`src/rtl/seven_seg_scan_mux_if.sv`:
```
// Bus between the seven-segment scan multiplexer and whoever feeds it digits.
// The slave modport is the scanner side; the master modport is the digit producer.
interface seven_seg_scan_mux_if #(
    parameter int NUM_DIGITS = 4
);
    localparam int IDX_W = $clog2(NUM_DIGITS);

    // load is a one-cycle strobe with no ready: every rising edge with load high
    // captures digits_in, and a later strobe before the frame boundary replaces it.
    logic                    enable;
    logic                    load;
    logic [4*NUM_DIGITS-1:0] digits_in;
    logic [3:0]              digit_data;
    logic [NUM_DIGITS-1:0]   digit_sel;
    logic [IDX_W-1:0]        digit_idx;
    logic                    frame_done;

    modport master (
        output enable, load, digits_in,
        input  digit_data, digit_sel, digit_idx, frame_done
    );

    modport slave (
        input  enable, load, digits_in,
        output digit_data, digit_sel, digit_idx, frame_done
    );
endinterface

```
`src/rtl/seven_seg_scan_mux.sv`:
```
// Time-multiplexed digit scanner feeding a 4-bit-to-7-segment decoder, with tear-free
// frame-boundary updates. Define SEVEN_SEG_LEADING_ZERO_BLANK_EN to blank leading zeros.
module seven_seg_scan_mux #(
    parameter int NUM_DIGITS = 4,
    parameter int PRESCALE   = 100000
) (
    input logic                 clk,
    input logic                 rst,
    seven_seg_scan_mux_if.slave scan
);
    localparam int IDX_W  = $clog2(NUM_DIGITS);
    localparam int CNT_W  = (PRESCALE > 1) ? $clog2(PRESCALE) : 1;
    localparam int WORD_W = 4 * NUM_DIGITS;
    localparam logic [CNT_W-1:0]      CNT_LAST = CNT_W'(PRESCALE - 1);
    localparam logic [IDX_W-1:0]      IDX_LAST = IDX_W'(NUM_DIGITS - 1);
    localparam logic [NUM_DIGITS-1:0] SEL_ONE  = NUM_DIGITS'(1);

    logic [CNT_W-1:0]      r_count;
    logic [IDX_W-1:0]      r_idx;
    logic [WORD_W-1:0]     r_pending;
    logic [WORD_W-1:0]     r_active;
    logic                  r_pending_valid;
    logic [NUM_DIGITS-1:0] r_sel;
    logic [3:0]            r_data;

    logic                  w_tick;
    logic                  w_boundary;
    logic                  w_copy;
    logic [IDX_W-1:0]      w_next_idx;
    logic [WORD_W-1:0]     w_next_active;
    logic                  w_next_pv;
    logic [3:0]            w_next_data;
    logic                  w_blank;

    // r_idx is the scan state: a strict round-robin over the digit slots.
    always_comb begin
        w_tick     = scan.enable && (r_count == CNT_LAST);
        w_boundary = w_tick && (r_idx == IDX_LAST);
        // While disabled nothing is on the glass, so pending may go live right away.
        w_copy     = w_boundary || (!scan.enable && !scan.load);

        w_next_idx = r_idx;
        if (w_tick) begin
            w_next_idx = (r_idx == IDX_LAST) ? '0 : r_idx + 1'b1;
        end

        w_next_active = r_active;
        if (w_boundary && scan.load) begin
            w_next_active = scan.digits_in;
        end else if (w_copy && r_pending_valid) begin
            w_next_active = r_pending;
        end

        w_next_pv = r_pending_valid;
        if (scan.load && !w_boundary) begin
            w_next_pv = 1'b1;
        end else if (w_copy) begin
            w_next_pv = 1'b0;
        end

        w_next_data = w_next_active[{w_next_idx, 2'b00} +: 4];
    end

`ifdef SEVEN_SEG_LEADING_ZERO_BLANK_EN
    logic [NUM_DIGITS-1:0] w_zero_from;
    logic                  w_acc;

    // w_zero_from[k] is set when digits k..NUM_DIGITS-1 of the next active word are all zero.
    always_comb begin
        w_zero_from = '0;
        w_acc       = 1'b1;
        for (int k = NUM_DIGITS - 1; k >= 0; k--) begin
            w_acc          = w_acc && (w_next_active[4*k +: 4] == 4'h0);
            w_zero_from[k] = w_acc;
        end
        w_blank = (w_next_idx != '0) && w_zero_from[w_next_idx];
    end
`else
    assign w_blank = 1'b0;
`endif

    always_ff @(posedge clk) begin
        if (rst) begin
            r_count         <= '0;
            r_idx           <= '0;
            r_pending       <= '0;
            r_active        <= '0;
            r_pending_valid <= 1'b0;
            r_sel           <= '1;
            r_data          <= '0;
        end else begin
            if (scan.enable) begin
                r_count <= w_tick ? '0 : r_count + 1'b1;
            end
            r_idx <= w_next_idx;
            if (scan.load) begin
                r_pending <= scan.digits_in;
            end
            r_pending_valid <= w_next_pv;
            r_active        <= w_next_active;
            if (scan.enable && !w_blank) begin
                r_sel  <= ~(SEL_ONE << w_next_idx);
                r_data <= w_next_data;
            end else begin
                r_sel  <= '1;
                r_data <= '0;
            end
        end
    end

    assign scan.digit_sel  = r_sel;
    assign scan.digit_data = r_data;
    assign scan.digit_idx  = r_idx;
    assign scan.frame_done = w_boundary;
endmodule

```
`src/flat_wrapper.sv`:
```
// flat-port wrapper written by rule: the top's interface ports become plain ports
module seven_seg_scan_mux_flat 
#(
    parameter int NUM_DIGITS = 4,
    parameter int PRESCALE   = 100000
)
  (clk, rst, scan_enable, scan_load, scan_digits_in, scan_digit_data, scan_digit_sel, scan_digit_idx, scan_frame_done);
  seven_seg_scan_mux_if #(.NUM_DIGITS(NUM_DIGITS)) scan_i ();
  input logic clk;
  input logic rst;
  input wire logic [$bits(scan_i.enable)-1:0] scan_enable;
  input wire logic [$bits(scan_i.load)-1:0] scan_load;
  input wire logic [$bits(scan_i.digits_in)-1:0] scan_digits_in;
  output wire logic [$bits(scan_i.digit_data)-1:0] scan_digit_data;
  output wire logic [$bits(scan_i.digit_sel)-1:0] scan_digit_sel;
  output wire logic [$bits(scan_i.digit_idx)-1:0] scan_digit_idx;
  output wire logic [$bits(scan_i.frame_done)-1:0] scan_frame_done;
  assign scan_i.enable = scan_enable;
  assign scan_i.load = scan_load;
  assign scan_i.digits_in = scan_digits_in;
  assign scan_digit_data = scan_i.digit_data;
  assign scan_digit_sel = scan_i.digit_sel;
  assign scan_digit_idx = scan_i.digit_idx;
  assign scan_frame_done = scan_i.frame_done;
  seven_seg_scan_mux #(.NUM_DIGITS(NUM_DIGITS), .PRESCALE(PRESCALE)) u_core (.clk(clk), .rst(rst), .scan(scan_i));
endmodule
```
`config.mk`:
```
export PLATFORM = asap7
export DESIGN_NAME = seven_seg_scan_mux_flat
export DESIGN_NICKNAME = d
export VERILOG_FILES = /design/src/rtl/seven_seg_scan_mux_if.sv /design/src/rtl/seven_seg_scan_mux.sv /design/src/flat_wrapper.sv
export SDC_FILE = /design/constraint.sdc
export NUM_CORES = 1
export LEC_CHECK = 0
export BUFFER_PORTS_ARGS = -buffer_cell BUFx2_ASAP7_75t_R
export CORE_ASPECT_RATIO = 1.75
export CORE_UTILIZATION = 61
export CORNER = BC
export CTS_BUF_LIST = BUFx4_ASAP7_75t_R
export CTS_CLUSTER_SIZE = 30
export DETAILED_ROUTE_END_ITERATION = 7
export GPL_ROUTABILITY_DRIVEN = 0
export PLACE_DENSITY = 0.83
export SLEW_MARGIN = 20
export SYNTH_ARGS = -nofsm -noshare
export SYNTH_HDL_FRONTEND = slang
export SYNTH_SLANG_ARGS = --single-unit
```
`constraint.sdc`:
```
# times in ps, capacitances in fF
create_clock -name clk -period 340 [get_ports clk]
set_clock_uncertainty 20 [all_clocks]
set_input_delay 17 -clock clk [delete_from_list [all_inputs] [get_ports clk]]
set_output_delay 17 -clock clk [all_outputs]
set_load 5 [all_outputs]
```
==> results of run 1 <==
## report_power, final
group          total [W]  internal [W]  switching (W)
combinational  0.0000676     0.0000369      0.0000307
clock           0.000175     0.0000809      0.0000938
sequential      0.000284      0.000277     0.00000676
## cell families after synthesis
| group | synth area share |
|---|---|
| simple gates | 0.273 |
| compound gates | 0.227 |
| flops | 0.405 |
| buf+inv | 0.0571 |
| xor+xnor | 0.0375 |
## state kept, by name (all words and copies together), names as in the netlist
| register | cells |
|---|---|
| u_core.r_pending | 16 |
| u_core.r_active | 16 |
| u_core.r_pending_valid | 1 |
| u_core.scan.digit_idx | 2 |
| u_core.r_count | 17 |
| u_core.scan.digit_data | 4 |
| u_core.scan.digit_sel | 4 |
## cell usage in the layout (no fill, tap or decap), drive strengths merged
cell,n
BUF,104
DFFHQN,60
INV,30
NAND2,26
OA21,22
OA211,20
AND2,18
AND3,17
OR3,15
AOI211,12
NOR2,8
NOR3,8
AO21,8
OAI21,7
XNOR2,7
AND4,6
OR2,5
AND5,4
OR5,4
AO221,4
XOR2,3
OR4,3
OAI22,3
AOI21,3
NAND3,1
OA31,1
## layout make-up
cell class | count | share of cell area
clock inverters | 4 | 0.00473
multi-input cells | 205 | 0.442
well taps | 80 | 0.0445
flip-flops and latches | 60 | 0.334
inverters | 26 | 0.0236
clock buffers | 11 | 0.0214
repair buffers | 93 | 0.130
## worst max-delay path, stage by stage, from the launching register on
cell	delay (ps)
DFFHQNx1	54
AND4x1	27
AND5x1	34
AND5x1	52
AND2x6	35
AOI211x1	11
AO21x1	21
AO221x2	25
## per-layer routing
metal,wire (um),share of wire
M7,0,0
M6,0,0
M5,35,0.041
M4,56,0.066
M3,491,0.58
M2,263,0.31
## final timing paths
check | start | to | slack, ps | depth (start not counted)
max reg2reg | u_core.r_count[6] | u_core.scan.digit_data[3] | 51 | 7
min | scan_digits_in[8] | u_core.r_active[8] | 1 | 5
max | u_core.r_count[6] | u_core.scan.digit_data[3] | 51 | 7
min reg2reg | u_core.r_count[3] | u_core.r_count[3] | 28 | 2
## through the flow
step                setup slack (ps)  power [W]   util  hold WS (ps)  cell area (um2)
floorplan                       68.9   0.000333      -          1.74             43.2
global placement                58.6   0.000344  0.683          17.5             46.6
detailed placement              55.1   0.000344  0.683          17.2             46.6
CTS                             56.9   0.000527  0.768        0.0466             52.4
global route                    44.4   0.000539  0.769         0.156             52.4
finish                          51.1   0.000526  0.769          1.17             52.4
==> impl_metrics.json, run 1 <==
{
  "rsz0062_at_grt": "false",
  "yosysWarnings": 1,
  "cts_tree": "done",
  "start_kind": "flop",
  "die_w_um": 8.36,
  "p_per_area_nw_per_um2": 10000,
  "start_util": 0.632,
  "netlist_top_cells_area": "DFFHQNx1, OA211x2, NAND2x1",
  "cts_hold_buf": 60,
  "clkTransAtPathRegs_ps": 15,
  "fmax_mhz": 3460,
  "vias": 3070,
  "cts_max_path_buffers": 2,
  "dp_hpwl_um": 594,
  "finalSetupViolCount": 0,
  "crit_type": "flop to flop",
  "cts_sinks": 60,
  "fin_nets": 415,
  "seq_area_um2": 17.5,
  "seq_area_frac_synth": 0.405,
  "drtPass1Iterations": 3,
  "drv_cap": 0,
  "status": "finished clean",
  "die_area_um2": 110,
  "cp_max_fo": 19,
  "synthToLayoutAreaGrowth_pct": 21.5,
  "grt_pass1_wl_um": 1370,
  "synth_top_area_cell": "DFFHQNx1",
  "slew_violations": 0,
  "wl_per_cell_um": 1.77,
  "clk_root_buffer_cell": "BUFx4",
  "grt_max_degree": 33,
  "yosysTopAreaCellShare": 0.405,
  "hold_viol": 0,
  "final.setup.tns_ps": 0,
  "worst-slew-pin-transition_ps": 116,
  "rows": 40,
  "cts_resized": 0,
  "numCtsBuffers": 9,
  "htreeDepth": 3,
  "relSlewSlack": 0.637,
  "synthFlopType": "DFFHQNx1",
  "cts_setup_buffers": 0,
  "ys_async_sr_fraction": 0,
  "fillers": 368,
  "drc_errors": 0,
  "yosysUniqueCellTypes": 40,
  "crit_path_end_kind": "flop",
  "syn_avg_cell_area_um2": 0.141,
  "diodes": 0,
  "final_cells": 479,
  "synth_most_common_cell": "DFFHQNx1",
  "finalCritPeriodShare": 0.850,
  "arrival_ps": 312,
  "die_h_um": 13.1,
  "critPathRequiredTime_ps": 363,
  "ant_nets": 0,
  "place_inst": 403,
  "ys_ff_latch": 60,
  "design.portCount": 31,
  "p_leak_nw": 32.3,
  "synth_commonest_cells": "DFFHQNx1, NAND2x1, INVx1",
  "worst_skew_pair.late_latency_ps": 46,
  "syn_nets": 327,
  "port_buffers": 30,
  "grt_usage": 0.100,
  "multi_input_area_um2": 23.2,
  "grt_pass1_vias": 3131,
  "period_minus_slack_ps": 289,
  "core_area_um2": 68.2,
  "grt-ovfl-total": 0,
  "vdd_drop_max_mv": 2.65,
  "hp-class": "input pin to flop",
  "dr.first_iter.drc_count": 41,
  "globalRoute.busiestLayer": "M3",
  "syn_area_um2": 43.2,
  "viasPerCell": 6.41,
  "use_m3": 0.240,
  "wirelength_um": 846,
  "drive_gt1_frac": 0.494,
  "grt_util_m2": 0.165,
  "synth_cells": 307,
  "m4_usage": 0.0301
}
Note: power is estimated with default switching activity, not from simulation.
==> run 2: changes to the inputs <==
ABC_AREA = 1   (was unset)
clock period = 285 ps   (was 340 ps; I/O delays follow)
==> run 2 against run 1 <==
  * Clock power rose by 21%
  * Area after synthesis rose by 4.9%
  * Count of clock-buffer cells in the layout fell by 1
  * Die area rose by 3.9%
  * Setup slack got worse by 26 ps
  * Largest cell class unchanged
  * Largest power group unchanged
==> impl_metrics.json, run 2 <==
{
  "status": "finished clean",
  "finalPower_w": 0.000643,
  "yosysUniqueCellTypes": 27,
  "synth_commonest_cells": "DFFHQNx1, AOI21x1, NAND2x1",
  "crit_path_end_kind": "flop",
  "worst_skew_pair.late_latency_ps": 46,
  "synth_top_area_cell": "DFFHQNx1",
  "design.portCount": 31,
  "relSlewSlack": 0.775,
  "cp_max_fo": 16,
  "viasPerCell": 6.22,
  "grt_pass1_wl_um": 1480,
  "drive_gt1_frac": 0.421,
  "core_area_um2": 71.7,
  "layout_commonest_cell": "BUFx2",
  "fmax_mhz": 3840,
  "syn_avg_cell_area_um2": 0.131,
  "syn_area_um2": 45.3,
  "reg2reg_depth": 11,
  "ant_nets": 0,
  "period_minus_slack_ps": 260,
  "htreeDepth": 3,
  "crit_end": "u_core.scan.digit_data[2]",
  "drtPass1Iterations": 4,
  "synthToLayoutAreaGrowth_pct": 22.6,
  "top_register": "u_core.r_count",
  "clk_root_buffer_cell": "BUFx4",
  "drv_cap": 0,
  "yosysTopAreaCellShare": 0.386,
  "cts_resized": 0,
  "wirelength_um": 905,
  "cts_tree": "done",
  "grt-ovfl-total": 0,
  "dp_hpwl_um": 625,
  "diodes": 0,
  "dr.first_iter.drc_count": 22,
  "yosysWarnings": 1,
  "p_leak_nw": 34.8,
  "arrival_ps": 275,
  "hold_viol": 0,
  "startpoint": "u_core.r_count[1]",
  "grt_max_degree": 33,
  "cts_sinks": 60,
  "timing.rr.end": "u_core.scan.digit_data[2]",
  "rrSetupSlack_ps": 25,
  "numCtsBuffers": 9,
  "finalSetupViolCount": 0,
  "synth_cells": 345,
  "start_util": 0.631,
  "cts_max_path_buffers": 2,
  "ys_ff_latch": 60,
  "die_h_um": 13.4,
  "finalCritPeriodShare": 0.913,
  "fillers": 348,
  "largest_register_ffs": 17,
  "p_per_area_nw_per_um2": 11600,
  "rsz0062_at_grt": "false",
  "rows": 41,
  "syn_nets": 365,
  "crit_type": "flop to flop",
  "critPathRequiredTime_ps": 300,
  "fin_util": 0.774,
  "port_buffers": 30,
  "final.setup.tns_ps": 0,
  "vias": 3334,
  "r2r-start": "u_core.r_count[1]",
  "start_kind": "flop",
  "synthFlopType": "DFFHQNx1",
  "ys_async_sr_fraction": 0,
  "drc_errors": 0,
  "grt_usage": 0.106,
  "worst-slew-pin-transition_ps": 71.9,
  "die_area_um2": 114,
  "fin_nets": 469,
  "synth_most_common_cell": "DFFHQNx1",
  "grt_pass1_vias": 3318,
  "seq_area_frac_synth": 0.386,
  "netlist_top_cells_area": "DFFHQNx1, AOI21x1, NAND2x1",
  "wl_per_cell_um": 1.69,
  "clkTransAtPathRegs_ps": 15,
  "largestRegisters": "u_core.r_count: 17 flops, u_core.r_active: 16 flops, u_core.r_pending: 16 flops",
  "slew_violations": 0,
  "most-common-layout-cells": "BUFx2, DFFHQNx1, AOI21x1, NAND2x1, NOR2x1",
  "die_w_um": 8.51,
  "hp-class": "input pin to flop",
  "vdd_drop_max_mv": 3.50
}
==> run 2: cell types whose count changed in the layout (fill, tap and decap cells not counted), moves of 6 or more <==
cell	previous run	this run
AND2x2	17	27
XNOR2x2	6	0
AOI21x1	3	51
AOI211x1	12	0
BUFx2	91	103
OR3x1	14	0
OAI21x1	7	20
NAND2x1	26	44
OA21x2	22	7
NOR2x1	7	28
==> run 2: final cells by class <==
type	instances	area, um2	area share
tap	82	2.39	0.0431
sequential	60	17.5	0.315
timing repair buffer	111	8.27	0.149
multi-input combinational	237	24.5	0.441
clock inverter	6	0.379	0.00683
clock buffer	10	1.02	0.0184
inverter	30	1.46	0.0263
==> run 2: worst min path at each step <==
stage,from,endpoint,cells after the start
floorplan,rst,u_core.r_count[1],2
global placement,u_core.r_count[3],u_core.r_count[3],1
detailed placement,u_core.r_count[3],u_core.r_count[3],1
CTS,scan_digits_in[10],u_core.r_active[10],6
global route,scan_digits_in[0],u_core.r_pending[0],5
finish,scan_digits_in[0],u_core.r_pending[0],5
==> run 2: where the power goes <==
| group | total, W | leakage [nW] | switching (W) | internal (W) |
|---|---|---|---|---|
| sequential | 0.000339 | 9.64 | 0.00000976 | 0.000330 |
| combinational | 0.0000917 | 24.1 | 0.0000466 | 0.0000451 |
| clock | 0.000212 | 0.989 | 0.000121 | 0.0000909 |
==> run 2: per-layer routing <==
metal  track usage  wire length [um]  vias up
M1               -                 -     1357
M2           0.180               266     1797
M3           0.259               547      145
M4          0.0288                59       35
M5          0.0392                31        0
M6               0                 0        0
M7               0                 0        -
==> run 2: what timing repair did <==
| action | 4_1_cts | 5_1_grt |
|---|---|---|
| endpoints found under the hold margin | 52 | 1 |
| setup buffers | 0 | 0 |
| hold buffers | 72 | 1 |
==> run 2: cells by family (layout without fill, tap and decap cells) <==
group	count (synthesis)	after routing	share of synthesized area
buffers and inverters	48	157	0.0721
and+or+nand+nor	138	138	0.290
AOI/OAI and AO/OA	98	98	0.248
DFF	60	60	0.386
xor gates and xnor gates	1	1	0.00354
==> run 2: critical path, cell delays in order (launching register included) <==
cell	delay, ps
DFFHQNx1	54
NOR2x2	15
NAND2x2	18
NOR3x1	20
NAND3x1	16
AOI21x1	9
BUFx3	27
AOI21x1	18
AOI21x1	13
NAND2x1	12
NAND2x1	9
AOI21x1	9
==> run 2: per-stage QoR <==
stage	instance area (um2)	std cells	setup slack, ps	hold slack (ps)
finish	55.5	536	24.9	7.80
global placement	48.8	447	30.1	16.3
detailed placement	48.8	447	28.4	17.2
global route	55.5	536	21.6	5.96
floorplan	45.3	345	41.6	-0.916
CTS	55.4	535	30.9	0.0948
==> run 3: changes to the inputs <==
CELL_PAD_IN_SITES_DETAIL_PLACEMENT = 0   (was unset)
CELL_PAD_IN_SITES_GLOBAL_PLACEMENT = 1   (was unset)
CORE_MARGIN = 1   (was unset)
CORE_UTILIZATION = 49   (was 61)
PLACE_DENSITY = unset   (was 0.83)
PLACE_DENSITY_LB_ADDON = 0.1   (was unset)
==> run 3 against run 2 <==
  * Die area grew 20%
  * Flip-flop and latch count is the same
  * Setup slack lost 1.8 ps
  * Critical path depth shrank 1
  * Maximum frequency shrank 0.68%
  * Register-to-register slack lost 2 ps
  * Utilization shrank 15 points
  * Final area grew 0.21%
  * Sequential power is essentially flat
  * Non-clock buffer count shrank 2
  * Sequential share of layout area shrank 0.066 points
  * First-iteration DRC count grew 45%
  * Critical path type unchanged
  * Largest cell class unchanged
==> impl_metrics.json, run 3 (synthesis gave the netlist of run 2 again) <==
{
  "hold_path_depth": 4,
  "period_minus_slack_ps": 262,
  "r2r-start": "u_core.r_count[4]",
  "p_per_area_nw_per_um2": 11400,
  "ant_nets": 0,
  "cts_sinks": 60,
  "design.portCount": 31,
  "worst-slew-pin-transition_ps": 74.7,
  "most-common-layout-cells": "BUFx2, DFFHQNx1, AOI21x1, NAND2x1, NOR2x1",
  "relSlewSlack": 0.767,
  "drv_cap": 0,
  "start_kind": "flop",
  "layout_commonest_cell": "BUFx2",
  "clk_root_buffer_cell": "BUFx4",
  "hp-class": "input pin to flop",
  "crit_type": "flop to flop",
  "rows": 46,
  "fmax_mhz": 3820,
  "wirelength_um": 873,
  "grt_pass1_wl_um": 1470,
  "fin_nets": 467,
  "top_register": "u_core.r_count",
  "largest_register_ffs": 17,
  "timing.rr.end": "u_core.scan.digit_data[1]",
  "dr.first_iter.drc_count": 32,
  "grt_usage": 0.0868,
  "viasPerCell": 5.84,
  "pre_cts_slack_ps": 27.8,
  "worst_skew_pair.late_latency_ps": 46,
  "die_area_um2": 136,
  "clkTransAtPathRegs_ps": 16,
  "crit_family": "simple AND/OR/NAND/NOR gates",
  "numCtsBuffers": 9,
  "die_w_um": 9.27,
  "p_leak_nw": 34.6,
  "worst-path-buf-inv": 2,
  "crit_path_end_kind": "flop",
  "setup_slack_ps": 23.1,
  "post_dp_cell_area_um2": 49.1,
  "crit_path_cell_trace": "INVx1 -> AND2x2 -> AND3x1 -> AND4x1 -> BUFx6f -> AND2x2 -> AOI21x1 -> NAND2x1 -> NAND2x1 -> AOI21x1",
  "status": "finished clean",
  "final_area_um2": 55.6,
  "rsz0062_at_grt": "false",
  "grt_pass1_vias": 3273,
  "cts_tree": "done",
  "cp_max_fo": 32,
  "finalCritPeriodShare": 0.919,
  "fillers": 521,
  "slowest_delay_ps": 47,
  "largestRegisters": "u_core.r_count: 17 flops, u_core.r_active: 16 flops, u_core.r_pending: 16 flops",
  "reg2reg_depth": 10,
  "dp_hpwl_um": 632,
  "grt_max_degree": 33,
  "hp-start": "rst",
  "slew_violations": 0,
  "min_to": "u_core.r_active[1]",
  "critPathRequiredTime_ps": 298,
  "cts_resized": 0,
  "die_h_um": 14.7,
  "start_util": 0.504,
  "grt-ovfl-total": 0,
  "drc_errors": 0,
  "diodes": 0,
  "rrSetupSlack_ps": 23,
  "port_buffers": 30,
  "arrival_ps": 275,
  "cp_slowest_cell": "DFFHQNx1",
  "core_area_um2": 89.9,
  "finalSetupViolCount": 0,
  "vdd_drop_max_mv": 2.71,
  "wl_per_cell_um": 1.60,
  "final.setup.tns_ps": 0,
  "drive_gt1_frac": 0.418,
  "cts_max_path_buffers": 2,
  "vias": 3175,
  "hold_viol": 0,
  "drtPass1Iterations": 4,
  "synthToLayoutAreaGrowth_pct": 22.9,
  "htreeDepth": 3
}
-- run 3: changes by cell type in the layout (fill, tap and decap cells not counted), sizes merged --
cell  previous run  this run
BUF            121       118
INV             36        37
-- run 3: final cells by class --
class / instances / area, um2 / area share
Clock inverter: 7 / 0.452 / 0.00812
Timing Repair Buffer: 109 / 8.12 / 0.146
Multi-Input combinational cell: 237 / 24.5 / 0.441
Clock buffer: 9 / 0.919 / 0.0165
Tap cell: 92 / 2.68 / 0.0482
Sequential cell: 60 / 17.5 / 0.314
Inverter: 30 / 1.46 / 0.0262
-- run 3: worst reg2reg max path: stages, from the launching register on --
cell      delay (ps)
DFFHQNx1          47
INVx1             22
AND2x2            18
AND3x1            21
AND4x1            26
BUFx6f            24
AND2x2            30
AOI21x1           10
NAND2x1           11
NAND2x1           10
AOI21x1           10
-- run 3: layer usage --
layer | routed length (um) | part of all wire | vias to the layer above | global-route usage
M6 | 0 | 0 | 0 | 0
M2 | 283 | 0.32 | 1690 | 0.152
M1 | - | - | 1353 | -
M3 | 519 | 0.59 | 97 | 0.209
M4 | 35 | 0.040 | 35 | 0.0196
M5 | 35 | 0.040 | 0 | 0.0350
M7 | 0 | 0 | - | 0
-- run 3: worst max-delay path by stage --
stage,from,end,slack [ps],cells after the start
floorplan,u_core.r_count[1],u_core.scan.digit_data[0],42,11
global placement,u_core.r_count[4],u_core.scan.digit_data[3],30,10
detailed placement,u_core.r_count[4],u_core.scan.digit_data[3],28,10
CTS,u_core.r_count[4],u_core.scan.digit_data[0],26,10
global route,u_core.r_count[4],u_core.scan.digit_data[0],15,10
finish,u_core.r_count[4],u_core.scan.digit_data[1],23,10
-- run 3: power by group --
| group | switching (W) | internal, W |
|---|---|---|
| clock | 0.000122 | 0.0000845 |
| combinational | 0.0000457 | 0.0000447 |
| sequential | 0.00000942 | 0.000330 |
| total | 0.000177 | 0.000459 |
-- run 3: timing repair --
item / in CTS / in global routing
setup buffers: 0 / 0
hold endpoints to repair: 50 / 0
hold buffers: 71 / 0
-- run 3: metrics by stage --
stage                util  total power, W  cells  hold WS, ps
floorplan               -        0.000405    345       -0.916
global placement    0.546        0.000417    457         17.1
detailed placement  0.546        0.000418    457         17.4
CTS                 0.619        0.000639    544         1.24
global route        0.619        0.000654    544         3.13
finish              0.619        0.000636    544         3.52
